--- src/rtl/alu_pkg.sv ---
// rtl/alu_pkg.sv - shared opcode, width and command types for the ALU issue queue
package alu_pkg;

    localparam int OPW   = 4;
    localparam int SHW   = 5;
    localparam int ALU_W = 128;

    typedef enum logic [OPW-1:0] {
        OP_ADD  = 4'd0,
        OP_SUB  = 4'd1,
        OP_AND  = 4'd2,
        OP_OR   = 4'd3,
        OP_SLL  = 4'd4,
        OP_SRL  = 4'd5,
        OP_XNOR = 4'd6,
        OP_DIV  = 4'd7
    } alu_op_e;

    typedef struct packed {
        logic [OPW-1:0]   opcode;
        logic [ALU_W-1:0] op1;
        logic [ALU_W-1:0] op2;
        logic [SHW-1:0]   shift;
    } alu_cmd_t;

    // Opcodes above DIV have no ALU meaning and are dropped at the queue input.
    function automatic logic is_legal_op(input logic [OPW-1:0] op);
        return op <= OP_DIV;
    endfunction

endpackage

--- src/rtl/alu_issue_queue_if.sv ---
// rtl/alu_issue_queue_if.sv - command-in and issue-out handshake bundle
interface alu_issue_queue_if #(
    parameter int WIDTH = alu_pkg::ALU_W
);
    logic                     in_valid;
    logic                     in_ready;
    logic [alu_pkg::OPW-1:0]  in_opcode;
    logic [WIDTH-1:0]         in_op1;
    logic [WIDTH-1:0]         in_op2;
    logic [alu_pkg::SHW-1:0]  in_shift;

    logic                     alu_valid;
    logic                     alu_ready;
    logic [alu_pkg::OPW-1:0]  alu_opcode;
    logic [WIDTH-1:0]         alu_input1;
    logic [WIDTH-1:0]         alu_input2;
    logic [alu_pkg::SHW-1:0]  alu_shiftValue;
    logic                     alu_div0;

    modport slave (
        input  in_valid, in_opcode, in_op1, in_op2, in_shift, alu_ready,
        output in_ready, alu_valid, alu_opcode, alu_input1, alu_input2,
               alu_shiftValue, alu_div0
    );

    modport master (
        output in_valid, in_opcode, in_op1, in_op2, in_shift, alu_ready,
        input  in_ready, alu_valid, alu_opcode, alu_input1, alu_input2,
               alu_shiftValue, alu_div0
    );
endinterface

--- src/rtl/alu_cmd_fifo.sv ---
// rtl/alu_cmd_fifo.sv - generic circular FIFO with occupancy count and synchronous flush
module alu_cmd_fifo #(
    parameter int DW    = 8,
    parameter int DEPTH = 4
) (
    input  logic                     clk,
    input  logic                     rst_n,
    input  logic                     flush,
    input  logic                     push,
    input  logic                     pop,
    input  logic [DW-1:0]            wdata,
    output logic [DW-1:0]            rdata,
    output logic [$clog2(DEPTH):0]   count,
    output logic                     full,
    output logic                     empty
);
    localparam int AW = $clog2(DEPTH);
    localparam int CW = AW + 1;

    logic [DW-1:0] mem_q [DEPTH];
    logic [DW-1:0] mem_d [DEPTH];
    logic [AW-1:0] wr_ptr_q, wr_ptr_d;
    logic [AW-1:0] rd_ptr_q, rd_ptr_d;
    logic [CW-1:0] count_q, count_d;
    logic          push_ok, pop_ok;

    assign full    = (count_q == CW'(DEPTH));
    assign empty   = (count_q == '0);
    assign count   = count_q;
    assign rdata   = mem_q[rd_ptr_q];

    // A push into a full queue only lands when the head leaves in the same cycle.
    assign push_ok = push & (~full | pop) & ~flush;
    assign pop_ok  = pop & ~empty & ~flush;

    // Next-state for storage, pointers and occupancy; flush wins over push/pop.
    always_comb begin
        mem_d    = mem_q;
        wr_ptr_d = wr_ptr_q;
        rd_ptr_d = rd_ptr_q;
        count_d  = count_q;
        if (push_ok) begin
            mem_d[wr_ptr_q] = wdata;
            wr_ptr_d        = wr_ptr_q + AW'(1);
        end
        if (pop_ok) begin
            rd_ptr_d = rd_ptr_q + AW'(1);
        end
        case ({push_ok, pop_ok})
            2'b10:   count_d = count_q + CW'(1);
            2'b01:   count_d = count_q - CW'(1);
            default: count_d = count_q;
        endcase
        if (flush) begin
            wr_ptr_d = '0;
            rd_ptr_d = '0;
            count_d  = '0;
        end
    end

    // Payload storage carries no reset; only the pointers decide what is valid.
    always_ff @(posedge clk) begin
        mem_q <= mem_d;
    end

    // Pointer and occupancy registers.
    always_ff @(posedge clk or negedge rst_n) begin
        if (!rst_n) begin
            wr_ptr_q <= '0;
            rd_ptr_q <= '0;
            count_q  <= '0;
        end else begin
            wr_ptr_q <= wr_ptr_d;
            rd_ptr_q <= rd_ptr_d;
            count_q  <= count_d;
        end
    end

endmodule

--- src/rtl/alu_issue_queue.sv ---
// rtl/alu_issue_queue.sv - command queue in front of the 128-bit ALU with opcode filter and div0 flag
module alu_issue_queue
    import alu_pkg::*;
#(
    parameter int WIDTH = ALU_W,
    parameter int DEPTH = 4
) (
    input  logic                   clk,
    input  logic                   rst_n,
    input  logic                   flush,
    alu_issue_queue_if.slave       bus,
    output logic [$clog2(DEPTH):0] count,
    output logic                   err_illegal,
    output logic [15:0]            issued_cnt
);
    localparam int PW = OPW + 2 * WIDTH + SHW;

    logic [PW-1:0]    wdata, rdata;
    logic             fifo_full, fifo_empty;
    logic             offer, op_legal, push, pop;
    logic [OPW-1:0]   head_op;
    logic [WIDTH-1:0] head_op1, head_op2;
    logic [SHW-1:0]   head_sh;

    logic             err_illegal_q, err_illegal_d;
    logic [15:0]      issued_cnt_q, issued_cnt_d;

    assign wdata = {bus.in_opcode, bus.in_op1, bus.in_op2, bus.in_shift};
    assign {head_op, head_op1, head_op2, head_sh} = rdata;

    // A full queue still accepts when the head is consumed in the same cycle.
    assign bus.in_ready = ~fifo_full | bus.alu_ready;
    assign offer        = bus.in_valid & bus.in_ready;
    assign op_legal     = is_legal_op(bus.in_opcode);
    assign push         = offer & op_legal;
    assign pop          = bus.alu_valid & bus.alu_ready;

    alu_cmd_fifo #(
        .DW    (PW),
        .DEPTH (DEPTH)
    ) u_fifo (
        .clk   (clk),
        .rst_n (rst_n),
        .flush (flush),
        .push  (push),
        .pop   (pop),
        .wdata (wdata),
        .rdata (rdata),
        .count (count),
        .full  (fifo_full),
        .empty (fifo_empty)
    );

    // Head presentation: zeroed when empty so the ALU sees a harmless ADD 0,0.
    always_comb begin
        bus.alu_valid      = ~fifo_empty;
        bus.alu_opcode     = '0;
        bus.alu_input1     = '0;
        bus.alu_input2     = '0;
        bus.alu_shiftValue = '0;
        bus.alu_div0       = 1'b0;
        if (!fifo_empty) begin
            bus.alu_opcode     = head_op;
            bus.alu_input1     = head_op1;
            bus.alu_input2     = head_op2;
            bus.alu_shiftValue = head_sh;
            bus.alu_div0       = (head_op == OP_DIV) && (head_op2 == '0);
        end
    end

    // Sticky illegal-opcode flag and wrapping issue counter; flush clears only the flag.
    always_comb begin
        err_illegal_d = err_illegal_q | (offer & ~op_legal);
        issued_cnt_d  = issued_cnt_q;
        if (pop && !flush) begin
            issued_cnt_d = issued_cnt_q + 16'd1;
        end
        if (flush) begin
            err_illegal_d = 1'b0;
        end
    end

    // Status registers.
    always_ff @(posedge clk or negedge rst_n) begin
        if (!rst_n) begin
            err_illegal_q <= 1'b0;
            issued_cnt_q  <= '0;
        end else begin
            err_illegal_q <= err_illegal_d;
            issued_cnt_q  <= issued_cnt_d;
        end
    end

    assign err_illegal = err_illegal_q;
    assign issued_cnt  = issued_cnt_q;

endmodule
--- src/flat_wrapper.sv ---
// flat-port wrapper written by rule: the top's interface ports become plain ports
module alu_issue_queue_flat import alu_pkg::*;
#(
    parameter int WIDTH = ALU_W,
    parameter int DEPTH = 4
)
  (clk, rst_n, flush, count, err_illegal, issued_cnt, bus_in_valid, bus_in_opcode, bus_in_op1, bus_in_op2, bus_in_shift, bus_alu_ready, bus_in_ready, bus_alu_valid, bus_alu_opcode, bus_alu_input1, bus_alu_input2, bus_alu_shiftValue, bus_alu_div0);
  alu_issue_queue_if #(.WIDTH(WIDTH)) bus_i ();
  input  logic clk;
  input  logic rst_n;
  input  logic flush;
  output logic [$clog2(DEPTH):0] count;
  output logic err_illegal;
  output logic [15:0] issued_cnt;
  input wire logic [$bits(bus_i.in_valid)-1:0] bus_in_valid;
  input wire logic [$bits(bus_i.in_opcode)-1:0] bus_in_opcode;
  input wire logic [$bits(bus_i.in_op1)-1:0] bus_in_op1;
  input wire logic [$bits(bus_i.in_op2)-1:0] bus_in_op2;
  input wire logic [$bits(bus_i.in_shift)-1:0] bus_in_shift;
  input wire logic [$bits(bus_i.alu_ready)-1:0] bus_alu_ready;
  output wire logic [$bits(bus_i.in_ready)-1:0] bus_in_ready;
  output wire logic [$bits(bus_i.alu_valid)-1:0] bus_alu_valid;
  output wire logic [$bits(bus_i.alu_opcode)-1:0] bus_alu_opcode;
  output wire logic [$bits(bus_i.alu_input1)-1:0] bus_alu_input1;
  output wire logic [$bits(bus_i.alu_input2)-1:0] bus_alu_input2;
  output wire logic [$bits(bus_i.alu_shiftValue)-1:0] bus_alu_shiftValue;
  output wire logic [$bits(bus_i.alu_div0)-1:0] bus_alu_div0;
  assign bus_i.in_valid = bus_in_valid;
  assign bus_i.in_opcode = bus_in_opcode;
  assign bus_i.in_op1 = bus_in_op1;
  assign bus_i.in_op2 = bus_in_op2;
  assign bus_i.in_shift = bus_in_shift;
  assign bus_i.alu_ready = bus_alu_ready;
  assign bus_in_ready = bus_i.in_ready;
  assign bus_alu_valid = bus_i.alu_valid;
  assign bus_alu_opcode = bus_i.alu_opcode;
  assign bus_alu_input1 = bus_i.alu_input1;
  assign bus_alu_input2 = bus_i.alu_input2;
  assign bus_alu_shiftValue = bus_i.alu_shiftValue;
  assign bus_alu_div0 = bus_i.alu_div0;
  alu_issue_queue #(.WIDTH(WIDTH), .DEPTH(DEPTH)) u_core (.clk(clk), .rst_n(rst_n), .flush(flush), .bus(bus_i), .count(count), .err_illegal(err_illegal), .issued_cnt(issued_cnt));
endmodule
--- config.mk ---
export PLATFORM = ihp-sg13g2
export DESIGN_NAME = alu_issue_queue_flat
export DESIGN_NICKNAME = d
export VERILOG_FILES = /design/src/rtl/alu_pkg.sv /design/src/rtl/alu_issue_queue_if.sv /design/src/rtl/alu_cmd_fifo.sv /design/src/rtl/alu_issue_queue.sv /design/src/flat_wrapper.sv
export SDC_FILE = /design/constraint.sdc
export NUM_CORES = 1
export LEC_CHECK = 0
export ABC_CLOCK_PERIOD_IN_PS = 1800
export BUFFER_PORTS_ARGS = -buffer_cell sg13g2_buf_1
export CORE_MARGIN = 17
export CORE_UTILIZATION = 50
export DETAILED_ROUTE_END_ITERATION = 7
export GPL_ROUTABILITY_DRIVEN = 1
export PLACE_DENSITY = 0.72
export SYNTH_ARGS = -nofsm -noshare
export SYNTH_HDL_FRONTEND = slang
export SYNTH_SLANG_ARGS = --single-unit
--- constraint.sdc ---
create_clock -name clk -period 1.8 [get_ports clk]
set_clock_uncertainty 0.05 [all_clocks]
set_input_delay 0 -clock clk [delete_from_list [all_inputs] [get_ports clk]]
set_output_delay 0 -clock clk [all_outputs]
set_load 0.005 [all_outputs]
### Word level (Yosys, flattened, before mapping)

Index checks and enable logic that the tools add are counted.

| operators by class | value |
|---|---|
| bitwise operators | 17 |
| muxes and demuxes | 18 |
| div/mod/pow operators | 0 |
| magnitude comparators | 4 |
| shifts and indexed selects | 0 |
| reductions and logical operators | 9 |
| $mul | 0 |
| eq/ne operators | 4 |
| add/subtract/negate cells | 5 |

Operator list:

| operator | number |
|---|---|
| $bwmux W1060 | 1 |
| $mux W265 | 3 |
| $bmux W265 S2 | 1 |
| $demux W265 S2 | 1 |
| $mux W128 | 2 |
| $logic_not A128 Y1 | 1 |
| $add A16 B1 Y16 const B | 1 |
| $and A1 B1 Y1 | 8 |
| $mux W2 | 4 |
| $ge A3 B3 Y1 const B | 2 |
| $not A2 Y3 | 2 |
| $pmux W3 S2 | 1 |
| $mux W5 | 1 |
| $add A2 B1 Y2 const B | 2 |
| $eq A4 B3 Y1 const B | 1 |
| $le A4 B3 Y1 const B | 1 |
| $mux W4 | 1 |
| $not A1 Y1 | 4 |
| $reduce_bool A2 Y1 | 2 |
| $add A3 B1 Y3 const B | 1 |
| $eq A3 B3 Y1 const B | 1 |
| $logic_and A1 B1 Y1 | 3 |
| $logic_not A3 Y1 | 1 |
| $lt A3 B1 Y1 const B | 1 |
| 8 further kinds | 11 |

| word-level totals | value |
|---|---|
| memories kept | 0 |
| memory bits (read-only) | 0 |
| register bits | 1,084 |
| bits of input ports | 270 |
| logic and storage cells | 66 |
| output and inout port bits | 288 |
| RAM bits | 0 |
| latch bits | 0 |

### Longest topological paths before layout

Gate-level depths: netlist of the first run.

| depth | value |
|---|---|
| depth in word-level cells | 10 |
| mapped depth | 10 |
| gate-level depth less buffers | 5 |

### Hierarchy

From an unflattened synthesis of the first run, not the netlist that was laid out.

| unflattened totals | value |
|---|---|
| cells, all modules | 3,042 |
| area total of the unflattened synthesis | 91,433.1 sq um |

Modules (own cells, without submodules):

| module | area each (sq um) | cells an instance | seq. area each (sq um) | times used |
|---|---|---|---|---|
| alu_cmd_fifo | 86,862.6 | 2,628 | 52,271.0 | 1 |
| alu_issue_queue | 4,570.5 | 414 | 832.8 | 1 |

### Least setup slack after synthesis of the first run

OpenSTA, ideal clock, no wires.

| timing path | value |
|---|---|
| path kind | reg-to-output |
| start point | register u_core.u_fifo.rd_ptr_q[0] |
| end point | output bus_alu_div0 |
| data arrival time | 1,251 ps |
| data required time | 1,750 ps |
| slack | 499 ps |
| stages on the path, launching flop included | 9 |
| path buffers | 3 |
| path through | dfrbpq_1 > buf_16 > buf_16 > buf_16 > mux4_1 > nor4_2 > nand4_1 > nor4_2 > and4_1 |

| between the ends | value |
|---|---|
| word-level cells in the longest chain between the ends | 7 |
| elaborated cells on any way between the ends | 8 |
| those cells by class | eq/ne: 1; mux: 4; bitwise: 1; reduce/logical: 2 |

RTL lines:

| item | line | text |
|---|---|---|
| start: declaration | alu_cmd_fifo.sv:23 | `logic [AW-1:0] rd_ptr_q, rd_ptr_d;` |
| start signal: assignment | alu_cmd_fifo.sv:74 | `rd_ptr_q <= rd_ptr_d;` |
| $not A2 Y3 (implied by the code) * | alu_cmd_fifo.sv:30 | `assign rdata = mem_q[rd_ptr_q];` |
| $bmux W265 S2 * | alu_cmd_fifo.sv:30 |  |
| $mux W265 (implied by the code) * (2 in a row) | alu_cmd_fifo.sv:30 |  |
| $logic_not A128 Y1 or $eq A4 B3 Y1 (tied branches) | alu_issue_queue.sv:67 | `bus.alu_div0 = (head_op == OP_DIV) && (head_op2 == '0);` |
| $logic_and A1 B1 Y1 * | alu_issue_queue.sv:67 |  |
| $mux W1 * | alu_issue_queue.sv:62 | `if (!fifo_empty) begin` |
| end: declaration | flat_wrapper.sv:27 | `output wire logic [$bits(bus_i.alu_div0)-1:0] bus_alu_div0;` |

Mark *: on every way between the ends. The rest lies on a longest branch, timed or not. The select of a mux whose other input is x is not followed.

### Worst setup path in the final report of the first run

Ends and elaborated chain as after synthesis.

==> run_results.csv, run 1 <==
group,metric,value,unit
synth,synth_seq_cells,1084,
critical_path,cp-start-kind,"flip-flop",
synth,synth-warning-count,1,
power,p_leak,5160,nW
power,power.density,597,mW/mm^2
global_routing,grt_pass1_vias,34200,
global_routing,grt.overflow.total,0,
routing,routed_via_density,5.58,
routing,route.detailed.drc,0,
routing,drt-total-wl,178000,um
clock_tree,cts_buffers,185,
final_layout,synthToLayoutAreaGrowth,27.5,%
synth,syn_avg_cell_area,30.6,sq um
critical_path,worstPathRequired,1750,ps
synth,synth_most_common_cell,"dfrbpq_1",
routing,firstDrtPassIters,5,
global_routing,grt.total_usage,10.4,%
timing,min_period,2290,ps
critical_path,crit_family,"simple AND/OR/NAND/NOR gates",
global_routing,antenna_found_initial,0,
floorplanning,rows,113,
routing,vias,30200,
floorplanning,fp.dieW,465,um
floorplanning,die_y,465,um
synth,synth_top_area_share,57.2,%
final_layout,multiInputGateArea,0.0334,sq mm
place,io_buffers,557,
final_layout,fin_util,64.4,%
timing,fmax,437,MHz
place,dp.cells,4917,
synth,ys_seq_area_share,57.2,%
run_status,status,"finished, violations left",
synth,yosys.area.top_type,"dfrbpq_1",
global_routing,grt_first_pass_wirelength,265000,um
floorplanning,pin_count,558,
synth,synthTopCellsByCount,"dfrbpq_1 (1084), mux2_1 (1058), and2_1 (272), mux4_1 (265), buf_16 (100)",
clock_tree,h-tree-depth,5,
synth,ys_types,32,
timing,drv_slew,0,
global_routing,grt_max_degree,17,
worst_hold_path,min_path_type,"input pin to flip-flop",
final_layout,nFillCells,7935,
critical_path,path_cells,"buf_8, buf_2, buf_16, buf_4, mux4_1, nor4_2, nand4_1, nor2_2, buf_8, and4_1, buf_2",
final_layout,register_area,0.0531,sq mm
routing,drt_iter0_drc,1153,
floorplanning,die-area,0.216,sq mm
run_status,violations,"max-fanout violations, negative setup slack",
critical_path,critPathSlowestCell,"mux4_1",
timing,finalSetupViolations,26,
clock_tree,clock-root-buffer,"buf_16",
critical_path,slowest_delay,270,ps
timing,period_share,127,%
critical_path,end_kind,"output port",
clock_tree,cts.path.max_buffers,4,
critical_path,r2r_cells,8,
routing,drtAntennaViolNets,0,
place,place_ws,-235,ps
place,dp_hpwl,135000,um
timing,final_hold_viol_count,0,
clock_tree,clkSinkCount,1084,
flow_run,cap_violations,0,
power,ir_worst_vdd,8630,uV
clock_tree,cts.reportedPaths.clkPinSlew,20,ps
floorplanning,initial_utilization,50.5,%
final_layout,nNetsFinal,5676,
critical_path,critPathMaxFanout,7,
clock_tree,cts_tree,"built",
floorplanning,core,0.184,sq mm
timing,worst_pin_slew,361,ps
synth,synth_ff_type,"dfrbpq_1",
timing,relSlewSlack,85.6,%
synth,syn-instance-count,3039,
final_layout,drive_gt1_share,10.5,%
timing,fanout_violations,1,
timing,fin_ws,-490,ps
clock_tree,clock_latency,420,ps
critical_path,worstSetupPathType,"flip-flop to output port",
routing,wl_per_cell,32.9,um
synth,netlist_top_cells_area,"dfrbpq_1 (57%), mux2_1 (21%), mux4_1 (11%), buf_16 (4.9%), and2_1 (2.7%)",
final_layout,antenna_cells,0,
timing,grt_setup_unrepaired,"true",
synth,syn-cell-area,0.0929,sq mm
critical_path,crit_buf_inv,6,
critical_path,arrival,2240,ps
final_layout,final_cells,5413,
floorplanning,taps,0,
worst_hold_path,hold_depth,3,
critical_path,cp.depth,11,
place,place_congestion,0.553,
-- worst register-to-register path, stage delays in order, from the launching register on --
cell           delay, ps
dfrbpq_2             210
buf_1                110
nor2_2                50
nand3_1               70
buf_4                120
nand3_1               80
dlygate4sd3_1        400
a21oi_1              120
dlygate4sd3_1        410
-- sequential cells by signal (all words and copies together) (netlist names) --
| register | flops |
|---|---|
| u_core.err_illegal | 1 |
| u_core.issued_cnt | 16 |
| u_core.u_fifo.count | 3 |
| u_core.u_fifo.mem_q | 1060 |
| u_core.u_fifo.rd_ptr_q | 2 |
| u_core.u_fifo.wr_ptr_q | 2 |
-- metal layers --
| metal | part of all wire (%) | GRT usage [%] | wire length (um) |
|---|---|---|---|
| Metal5 | 0 | 0 | 0 |
| Metal4 | 0.63 | 0.0767 | 1120 |
| Metal3 | 46 | 17.8 | 82300 |
| Metal2 | 53 | 24.5 | 94400 |
-- repair_timing --
action	in CTS	in global routing
endpoints found under the hold margin	1071	0
hold buffers	272	0
setup buffers	13	18
pin swaps	23	15
resized for setup	229	54
endpoints found under the setup margin	248	247
-- stage by stage --
stage	area, sq um	setup TNS [ps]	hold slack (ps)	power, mW
2_1_floorplan	101000	0	47.0	44.4
3_3_place_gp	103000	-224	135	46.7
3_5_place_dp	103000	-241	150	46.9
4_1_cts	118000	-5050	20.9	70.7
5_1_grt	118000	-16490	39.5	72.7
6_report	118000	-1500	140	70.7
-- power by group --
| group | total [mW] | internal [mW] | switching [mW] |
|---|---|---|---|
| Combinational | 7.98 | 5.01 | 2.96 |
| Sequential | 39.6 | 38.1 | 1.47 |
| Clock | 23.1 | 15.6 | 7.53 |
| Total | 70.7 | 58.7 | 12.0 |
-- logic make-up (layout without fill, tap and decap cells) --
logic type	after synthesis	count (layout)	share of synthesized area, %
xor gates and xnor gates	20	20	0.312
AOI/OAI and AO/OA	10	10	0.0976
muxes	1323	1323	31.5
DFF	1084	1084	57.2
and+or+nand+nor	362	362	3.91
buffers and inverters	239	1554	6.98
other	1	1060	0.00781
-- worst paths after layout --
path                                                       start                            endpoint  slack [ps]
max                        u_core.u_fifo.rd_ptr_q[0]$_DFFE_PN0P_                        bus_alu_div0        -490
min                                               bus_in_op1[20]  u_core.u_fifo.mem_q[153]$_DFFE_PP_         140
max reg2reg                   u_core.u_fifo.count[1]$_DFFE_PN0P_        u_core.err_illegal$_DFF_PN0_          70
min reg2reg                   u_core.u_fifo.mem_q[794]$_DFFE_PP_  u_core.u_fifo.mem_q[794]$_DFFE_PP_         230
max in group asynchronous                                  rst_n    u_core.issued_cnt[6]$_DFFE_PN0P_         890
min in group asynchronous                                  rst_n    u_core.issued_cnt[0]$_DFFE_PN0P_         320
-- final cells by class --
| cell class | count | share of cell area, % |
|---|---|---|
| Clock buffer | 193 | 7.39 |
| Clock inverter | 1 | 0.00919 |
| Inverter | 7 | 0.0337 |
| Multi-Input combinational cell | 1715 | 28.2 |
| Sequential cell | 1084 | 44.8 |
| Tie cell | 1060 | 6.50 |
| Timing Repair Buffer | 1353 | 13.0 |
-- layout by cell type (no fill, tap or decap), types with 4 or more instances in the layout --
cell type and n:
dfrbpq_2 4, mux4_1 265, tiehi 1060, dfrbpq_1 1080, buf_16 236, inv_1 6
nand4_1 12, and2_2 12, and2_1 260, o21ai_1 4, nand3_1 9, nor2_1 7
buf_8 53, mux2_1 1058, buf_2 184, dlygate4sd3_1 272, xnor2_1 15, nor4_1 8
nand2_1 10, a21oi_1 6, xor2_1 5, buf_4 42, buf_1 759, nor4_2 27
Power figures use the tool's default switching activity.
==> run 2, diff against run 1 <==
--- a/config.mk
+++ b/config.mk
@@ -7,11 +7,10 @@
 export LEC_CHECK = 0
 export ABC_CLOCK_PERIOD_IN_PS = 1800
 export BUFFER_PORTS_ARGS = -buffer_cell sg13g2_buf_1
-export CORE_MARGIN = 17
-export CORE_UTILIZATION = 50
+export CORE_UTILIZATION = 40
 export DETAILED_ROUTE_END_ITERATION = 7
 export GPL_ROUTABILITY_DRIVEN = 1
-export PLACE_DENSITY = 0.72
 export SYNTH_ARGS = -nofsm -noshare
 export SYNTH_HDL_FRONTEND = slang
+export SYNTH_HIERARCHICAL = 1
 export SYNTH_SLANG_ARGS = --single-unit
==> run 2 against run 1 <==
  * The run still ends with max-fanout violations, negative setup slack unresolved
  * Combinational power down 4.6%
  * Die area up 22%
  * Worst setup slack worse by 34 ps
  * Sequential share of layout area down 0.47 points
  * Flip-flop and latch count unchanged
  * Via count up 0.79%
  * Critical endpoint unchanged
  * Register-to-register slack worse by 40 ps
  * Highest routed layer is now Metal5
  * Global-route usage down 1.4 points
  * Clock-buffer cell count up 1
  * Non-clock buffer count up 47
  * Final cell count up 1.1%
  * Maximum frequency down 1.4%
==> run_results.csv, run 2 <==
group,metric,value,unit
place,place_ws,-495,ps
global_routing,grt_busiest_layer,"Metal2",
timing,finalSetupViolations,77,
power,swShare,16.7,%
global_routing,use_metal4,0.0580,%
power,cell_internal_pwr,59.4,mW
global_routing,grt_first_pass_wirelength,276000,um
power,p_sw,11.9,mW
final_layout,largest_reg_flops,1060,
floorplanning,die-area,0.263,sq mm
routing,firstDrtPassIters,4,
timing,worst_pin_slew,444,ps
synth,ys_types,33,
power,pwr-share-seq,56.6,%
floorplanning,taps,0,
power,p_leak,7770,nW
floorplanning,initial_utilization,40.2,%
critical_path,cp-start-kind,"flip-flop",
global_routing,grt.overflow.total,0,
synth,synth_top_area_share,58.1,%
timing,relSlewSlack,82.3,%
timing,fmax,430,MHz
final_layout,final_cells,5472,
timing,final_hold_viol_count,0,
synth,netlist_top_cells_area,"dfrbpq_1 (58%), mux2_1 (21%), mux4_1 (11%), buf_16 (3.2%), nor2b_1 (2.6%)",
floorplanning,die_y,513,um
routing,drt_iter0_drc,1095,
place,placed_cell_area,0.104,sq mm
synth,synth-warning-count,5,
critical_path,worstSetupPathType,"flip-flop to output port",
run_status,violations,"max-fanout violations, negative setup slack",
critical_path,r2r_setup_slack,30,ps
global_routing,grt_pass1_vias,34500,
final_layout,stdcell_area,0.120,sq mm
clock_tree,clkSinkCount,1084,
power,combPwrFrac,10.7,%
timing,grt_setup_unrepaired,"true",
worst_hold_path,min_path_type,"input pin to flip-flop",
place,dp_hpwl,143000,um
synth,synth_seq_cells,1084,
synth,synth_ff_type,"dfrbpq_1",
clock_tree,cts_buffers,185,
final_layout,antenna_cells,0,
power,ir_worst_vdd,26200,uV
flow_run,cap_violations,0,
timing,fanout_violations,1,
place,dp.cells,4974,
timing,fin_ws,-523,ps
clock_tree,clock-root-buffer,"buf_16",
global_routing,metal3_usage,14.9,%
floorplanning,core,0.227,sq mm
synth,syn_avg_cell_area,30.1,sq um
critical_path,crit_start,"u_core/u_fifo/rd_ptr_q[0]$_DFFE_PN0P_",
timing,drv_slew,0,
clock_tree,h-tree-depth,5,
timing,period_share,129,%
clock_tree,cts.path.max_buffers,4,
routing,drt-total-wl,187000,um
final_layout,nNetsFinal,5734,
final_layout,layout_commonest_cell,"dfrbpq_1",
place,place_congestion,0.525,
routing,drtAntennaViolNets,0,
clock_tree,cts.reportedPaths.clkPinSlew,20,ps
global_routing,antenna_found_initial,3,
final_layout,final_cell_mix,"dfrbpq_1 (1080), mux2_1 (1060), tiehi (1060), buf_1 (766), dlygate4sd3_1 (273)",
final_layout,regMostFlops,"u_core/u_fifo/mem_q",
critical_path,r2r_cells,11,
synth,syn-cell-area,0.0914,sq mm
critical_path,r2r-end,"u_core/u_fifo/mem_q[69]$_DFFE_PP_",
final_layout,nFillCells,11500,
floorplanning,pin_count,558,
timing,min_period,2320,ps
routing,routed_via_density,5.57,
synth,synth_most_common_cell,"dfrbpq_1",
final_layout,drive_gt1_share,11.2,%
routing,route.detailed.drc,0,
global_routing,grt_max_degree,17,
power,pwr-share-clk,32.7,%
routing,wl_per_cell,34.1,um
critical_path,arrival,2270,ps
clock_tree,cts_tree,"built",
critical_path,rr_startpoint,"u_core/u_fifo/count[0]$_DFFE_PN0P_",
synth,synthTopCellsByCount,"dfrbpq_1 (1084), mux2_1 (1060), nor2b_1 (267), mux4_1 (265), buf_16 (64)",
routing,vias,30500,
synth,syn-instance-count,3042,
critical_path,worstPathRequired,1750,ps
floorplanning,fp.dieW,513,um
place,io_buffers,557,
run_status,status,"finished, violations left",
clock_tree,clock_latency,420,ps
critical_path,crit_end,"bus_alu_div0",
synth,yosys.area.top_type,"dfrbpq_1",
synth,ys_seq_area_share,58.1,%
critical_path,end_kind,"output port",
global_routing,metal2_usage,21.7,%
global_routing,grt.total_usage,9.02,%
final_layout,synthToLayoutAreaGrowth,30.9,%
power,power.density,596,mW/mm^2
critical_path,critPathMaxFanout,8,
floorplanning,rows,126,
[run 2: cell count changes in the layout (fill, tap and decap cells not counted), sizes merged, moves of 2 or more]
cell    change
and2      -266
nand2b      +4
a21oi       -5
mux2        +2
xnor2       -4
nor3        +6
buf        +47
inv         +3
nor2b     +264
nand3       -2
nand2       -2
o21ai       +2
nor2        +2
xor2        +5
[run 2: what timing repair did]
item                                   4_1_cts  5_1_grt
setup buffers                               27        5
resized for setup                          253       53
hold buffers                               273        0
setup endpoints to repair                  360     1084
pin swaps                                    9        4
endpoints found under the hold margin     1075        0
[run 2: power groups by stage]
stage	clock network, mW	registers (mW)	logic (mW)
final	23.3	40.4	7.61
after global routing	24.5	40.7	8.26
after CTS	23.6	40.4	7.65
after detailed placement	0	40.6	6.99
after global placement	0	40.5	6.93
after floorplan	0	40.0	5.08
[run 2: routing by layer]
| layer | wire length, um | up-vias |
|---|---|---|
| Metal3 | 84100 | 215 |
| Metal1 | - | 16200 |
| Metal2 | 101000 | 14100 |
| Metal5 | 50 | - |
| Metal4 | 1850 | 6 |
[run 2: cell type report]
class,instances,area [sq um],area share [%]
Clock inverter,1,5.44,0.00455
Multi-Input combinational cell,1723,33400,27.9
Sequential cell,1084,53100,44.4
Inverter,10,56.2,0.0470
Timing Repair Buffer,1400,16600,13.9
Clock buffer,194,8780,7.33
Tie cell,1060,7690,6.43
[run 2: cell families after synthesis]
family	count (synthesis)	synth area share (%)
muxes	1325	32.1
DFF	1084	58.1
and+or+nand+nor	369	3.82
buffers and inverters	234	5.60
xor gates and xnor gates	21	0.333
AOI/OAI and AO/OA	8	0.0833
other	1	0.00794
[run 2: worst max-delay path, stage by stage (launching register included)]
cell	delay, ps
dfrbpq_2	200
buf_16	90
buf_16	70
buf_4	150
mux4_1	280
nor4_2	200
buf_2	120
nand4_1	110
buf_2	120
or4_1	240
nor3_2	150
buf_2	120
[run 2: how the worst min path moves through the flow]
stage / slack (ps) / endpoint / startpoint / cells past startpoint
floorplan: 3 / u_core/err_illegal$_DFF_PN0_ / flush / 1
finish: 140 / u_core/u_fifo/mem_q[707]$_DFFE_PP_ / bus_in_op1[44] / 3
global route: 20 / u_core/u_fifo/mem_q[707]$_DFFE_PP_ / bus_in_op1[44] / 3
global placement: 180 / u_core/u_fifo/mem_q[696]$_DFFE_PP_ / bus_in_op1[33] / 2
detailed placement: 190 / u_core/u_fifo/mem_q[707]$_DFFE_PP_ / bus_in_op1[44] / 2
CTS: 0.3 / u_core/u_fifo/mem_q[255]$_DFFE_PP_ / bus_in_op1[122] / 3
[run 2: stage by stage]
stage                     hold slack (ps)  util, %  total power [mW]  TNS, ps
after global routing                 18.9     52.6              73.5   -73960
after global placement                185     45.9              47.5    -1720
after detailed placement              185     45.9              47.6    -2230
after floorplan                      2.72        -              45.0        0
after CTS                           0.274     52.5              71.6   -11990
final                                 136     52.6              71.3    -6460
==> run 3, diff against run 2 <==
--- a/config.mk
+++ b/config.mk
@@ -5,6 +5,7 @@
 export SDC_FILE = /design/constraint.sdc
 export NUM_CORES = 1
 export LEC_CHECK = 0
+export ABC_AREA = 1
 export ABC_CLOCK_PERIOD_IN_PS = 1800
 export BUFFER_PORTS_ARGS = -buffer_cell sg13g2_buf_1
 export CORE_UTILIZATION = 40
==> run 3 against run 2 <==
  * The run still ends with max-fanout violations, negative setup slack unresolved
  * Clock power hardly changed
  * Register-to-register slack better by 30 ps
  * Maximum frequency is 12% lower
  * Power is 16% higher
  * Die area is 2.5% higher
  * First-iteration DRC count is 110% higher
  * Hold slack worse by 54 ps
==> run_results.csv, run 3 <==
group,metric,value,unit
floorplanning,die-area,0.270,sq mm
critical_path,end_kind,"output port",
final_layout,register_area,0.0531,sq mm
place,place_congestion,0.561,
final_layout,multiInputGateArea,0.0327,sq mm
floorplanning,rows,127,
critical_path,arrival,2600,ps
timing,grt_setup_unrepaired,"true",
routing,vias,45700,
clock_tree,cts.reportedPaths.clkPinSlew,30,ps
global_routing,metal3_usage,17.6,%
clock_tree,clock-root-buffer,"buf_16",
global_routing,use_metal4,0,%
synth,ys_types,27,
routing,wl_metal4,4660,um
timing,worst_pin_slew,279,ps
routing,wl_metal3,105000,um
final_layout,final_cells,8292,
routing,drt_iter0_drc,2321,
synth,syn-cell-area,0.0939,sq mm
routing,route.detailed.drc,0,
final_layout,regMostFlops,"u_core/u_fifo/mem_q",
synth,syn-instance-count,5661,
timing,drv_slew,0,
worst_hold_path,min_path_type,"input pin to flip-flop",
synth,syn_avg_cell_area,16.6,sq um
floorplanning,die_y,519,um
critical_path,critPathMaxFanout,8,
clock_tree,clkSinkCount,1084,
final_layout,final_cell_mix,"buf_1 (1100), dfrbpq_1 (1080), nand2_1 (1070), a21oi_1 (1064), tiehi (1060)",
synth,synth_top_area_share,56.6,%
place,dp.cells,7811,
power,power.density,669,mW/mm^2
timing,min_period,2650,ps
flow_run,cap_violations,0,
final_layout,layout_commonest_cell,"buf_1",
routing,wl_per_cell,26.4,um
critical_path,worstPathRequired,1750,ps
floorplanning,initial_utilization,40.4,%
global_routing,grt_pass1_vias,46500,
synth,synth-warning-count,5,
synth,synthTopCellsByCount,"dfrbpq_1 (1084), nand2_1 (1073), a21oi_1 (1069), nor2_1 (540), o21ai_1 (537)",
global_routing,grt_first_pass_wirelength,330000,um
routing,wl_metal2,110000,um
global_routing,grt.overflow.total,0,
routing,routed_via_density,5.51,
clock_tree,cts_tree,"built",
timing,fanout_violations,1,
synth,netlist_top_cells_area,"dfrbpq_1 (57%), a21oi_1 (10%), nand2_1 (8.3%), o21ai_1 (5.2%), nor2_1 (4.2%)",
power,ir_worst_vdd,15900,uV
clock_tree,cts.path.max_buffers,4,
synth,ys_seq_area_share,56.6,%
timing,final_hold_viol_count,0,
place,dp_hpwl,169000,um
critical_path,cp-start-kind,"flip-flop",
global_routing,metal2_usage,23.4,%
global_routing,grt.total_usage,10.1,%
global_routing,grt_busiest_layer,"Metal2",
run_status,status,"finished, violations left",
final_layout,nFillCells,12700,
synth,synth_seq_cells,1084,
critical_path,worstSetupPathType,"flip-flop to output port",
run_status,violations,"max-fanout violations, negative setup slack",
final_layout,largest_reg_flops,1060,
timing,finalSetupViolations,163,
clock_tree,h-tree-depth,5,
synth,synth_ff_type,"dfrbpq_1",
final_layout,nNetsFinal,8555,
timing,relSlewSlack,88.9,%
clock_tree,clock_latency,410,ps
final_layout,synthToLayoutAreaGrowth,31.4,%
timing,fin_ws,-847,ps
clock_tree,cts_buffers,185,
synth,yosys.area.top_type,"dfrbpq_1",
place,io_buffers,557,
power,p_leak,7660,nW
final_layout,antenna_cells,0,
timing,hold_ws,82.2,ps
global_routing,antenna_found_initial,2,
routing,drtAntennaViolNets,0,
global_routing,grt_max_degree,17,
routing,drt-total-wl,219000,um
floorplanning,fp.dieW,519,um
floorplanning,core,0.232,sq mm
floorplanning,taps,0,
final_layout,drive_gt1_share,8.32,%
synth,synth_most_common_cell,"dfrbpq_1",
floorplanning,pin_count,558,
timing,period_share,147,%
routing,firstDrtPassIters,4,
timing,fmax,378,MHz
-- run 3: changes by cell type in the layout (fill, tap and decap cells not counted), sizes merged, moves of 5 or more --
| cell | before | now |
|---|---|---|
| xor2 | 10 | 4 |
| mux2 | 1060 | 0 |
| and2 | 6 | 0 |
| a21oi | 1 | 1070 |
| nand2 | 9 | 1077 |
| mux4 | 265 | 0 |
| nand3 | 7 | 13 |
| xnor2 | 11 | 6 |
| inv | 11 | 293 |
| o21ai | 6 | 537 |
| buf | 1321 | 1747 |
| a22oi | 0 | 265 |
| nor2 | 11 | 542 |
-- run 3: where the power goes --
group | internal (mW) | switching, mW | total (mW)
Combinational | 7.64 | 9.47 | 17.1
Clock | 15.6 | 7.71 | 23.3
Sequential | 40.0 | 2.08 | 42.1
Total | 63.3 | 19.3 | 82.5
-- run 3: path summary, 6_finish.rpt --
kind | start | to | slack (ps) | cells after the start
max in group asynchronous | rst_n | u_core/issued_cnt[9]$_DFFE_PN0P_ | 1010 | 4
min reg2reg | u_core/issued_cnt[15]$_DFFE_PN0P_ | u_core/issued_cnt[15]$_DFFE_PN0P_ | 230 | 1
min | bus_in_opcode[3] | u_core/u_fifo/wr_ptr_q[0]$_DFFE_PN0P_ | 80 | 6
max reg2reg | u_core/u_fifo/count[0]$_DFFE_PN0P_ | u_core/u_fifo/mem_q[89]$_DFFE_PP_ | 60 | 17
max | u_core/u_fifo/rd_ptr_q[0]$_DFFE_PN0P_ | bus_alu_div0 | -850 | 15
min in group asynchronous | rst_n | u_core/issued_cnt[3]$_DFFE_PN0P_ | 130 | 2
-- run 3: timing repair --
action / 4_1_cts / 5_1_grt
setup endpoints to repair: 537 / 1332
endpoints found under the hold margin: 1089 / 0
hold buffers: 272 / 0
pin swaps: 19 / 22
setup buffers: 5 / 12
gates resized for setup: 141 / 115
-- run 3: routing by layer --
metal / part of all wire (%) / up-vias
Metal1: - / 24000
Metal2: 50 / 20900
Metal3: 48 / 804
Metal4: 2.1 / 6
Metal5: 0.020 / -
-- run 3: kinds of logic after synthesis --
family                 share of synthesized area, %
AND/OR/NAND/NOR                                15.9
AO/OA/AOI/OAI                                  18.6
flip-flops                                     56.6
buffers and inverters                          8.74
XOR/XNOR                                      0.155
other                                       0.00773
-- run 3: through the flow --
| step | setup slack [ps] | setup TNS [ps] | cell area (sq um) | util [%] | power (mW) |
|---|---|---|---|---|---|
| floorplan | 67.2 | 0 | 102000 | - | 50.7 |
| global placement | -733 | -15400 | 109000 | 46.8 | 57.9 |
| detailed placement | -779 | -25870 | 109000 | 46.9 | 58.3 |
| CTS | -977 | -280760 | 123000 | 52.8 | 82.4 |
| global route | -1080 | -94990 | 123000 | 53.1 | 85.9 |
| finish | -847 | -22770 | 123000 | 53.1 | 82.5 |
-- run 3: critical path: stages (launching register included) --
cell      delay, ps
dfrbpq_2        230
buf_8           120
buf_4            90
buf_16           80
buf_4            90
buf_2           100
a21oi_2          60
a22oi_1         120
nor4_2          180
nand4_1         180
buf_2           130
nor2_1           70
nand4_1         240
buf_4           150
nor4_2          180
buf_2           150
-- run 3: area by class of cell --
class / instances / share of cell area, %
Sequential cell: 1084 / 43.1
Multi-Input combinational cell: 3837 / 26.5
Timing Repair Buffer: 1825 / 15.8
Clock buffer: 193 / 7.10
Tie cell: 1060 / 6.24
Inverter: 292 / 1.30
Clock inverter: 1 / 0.00883
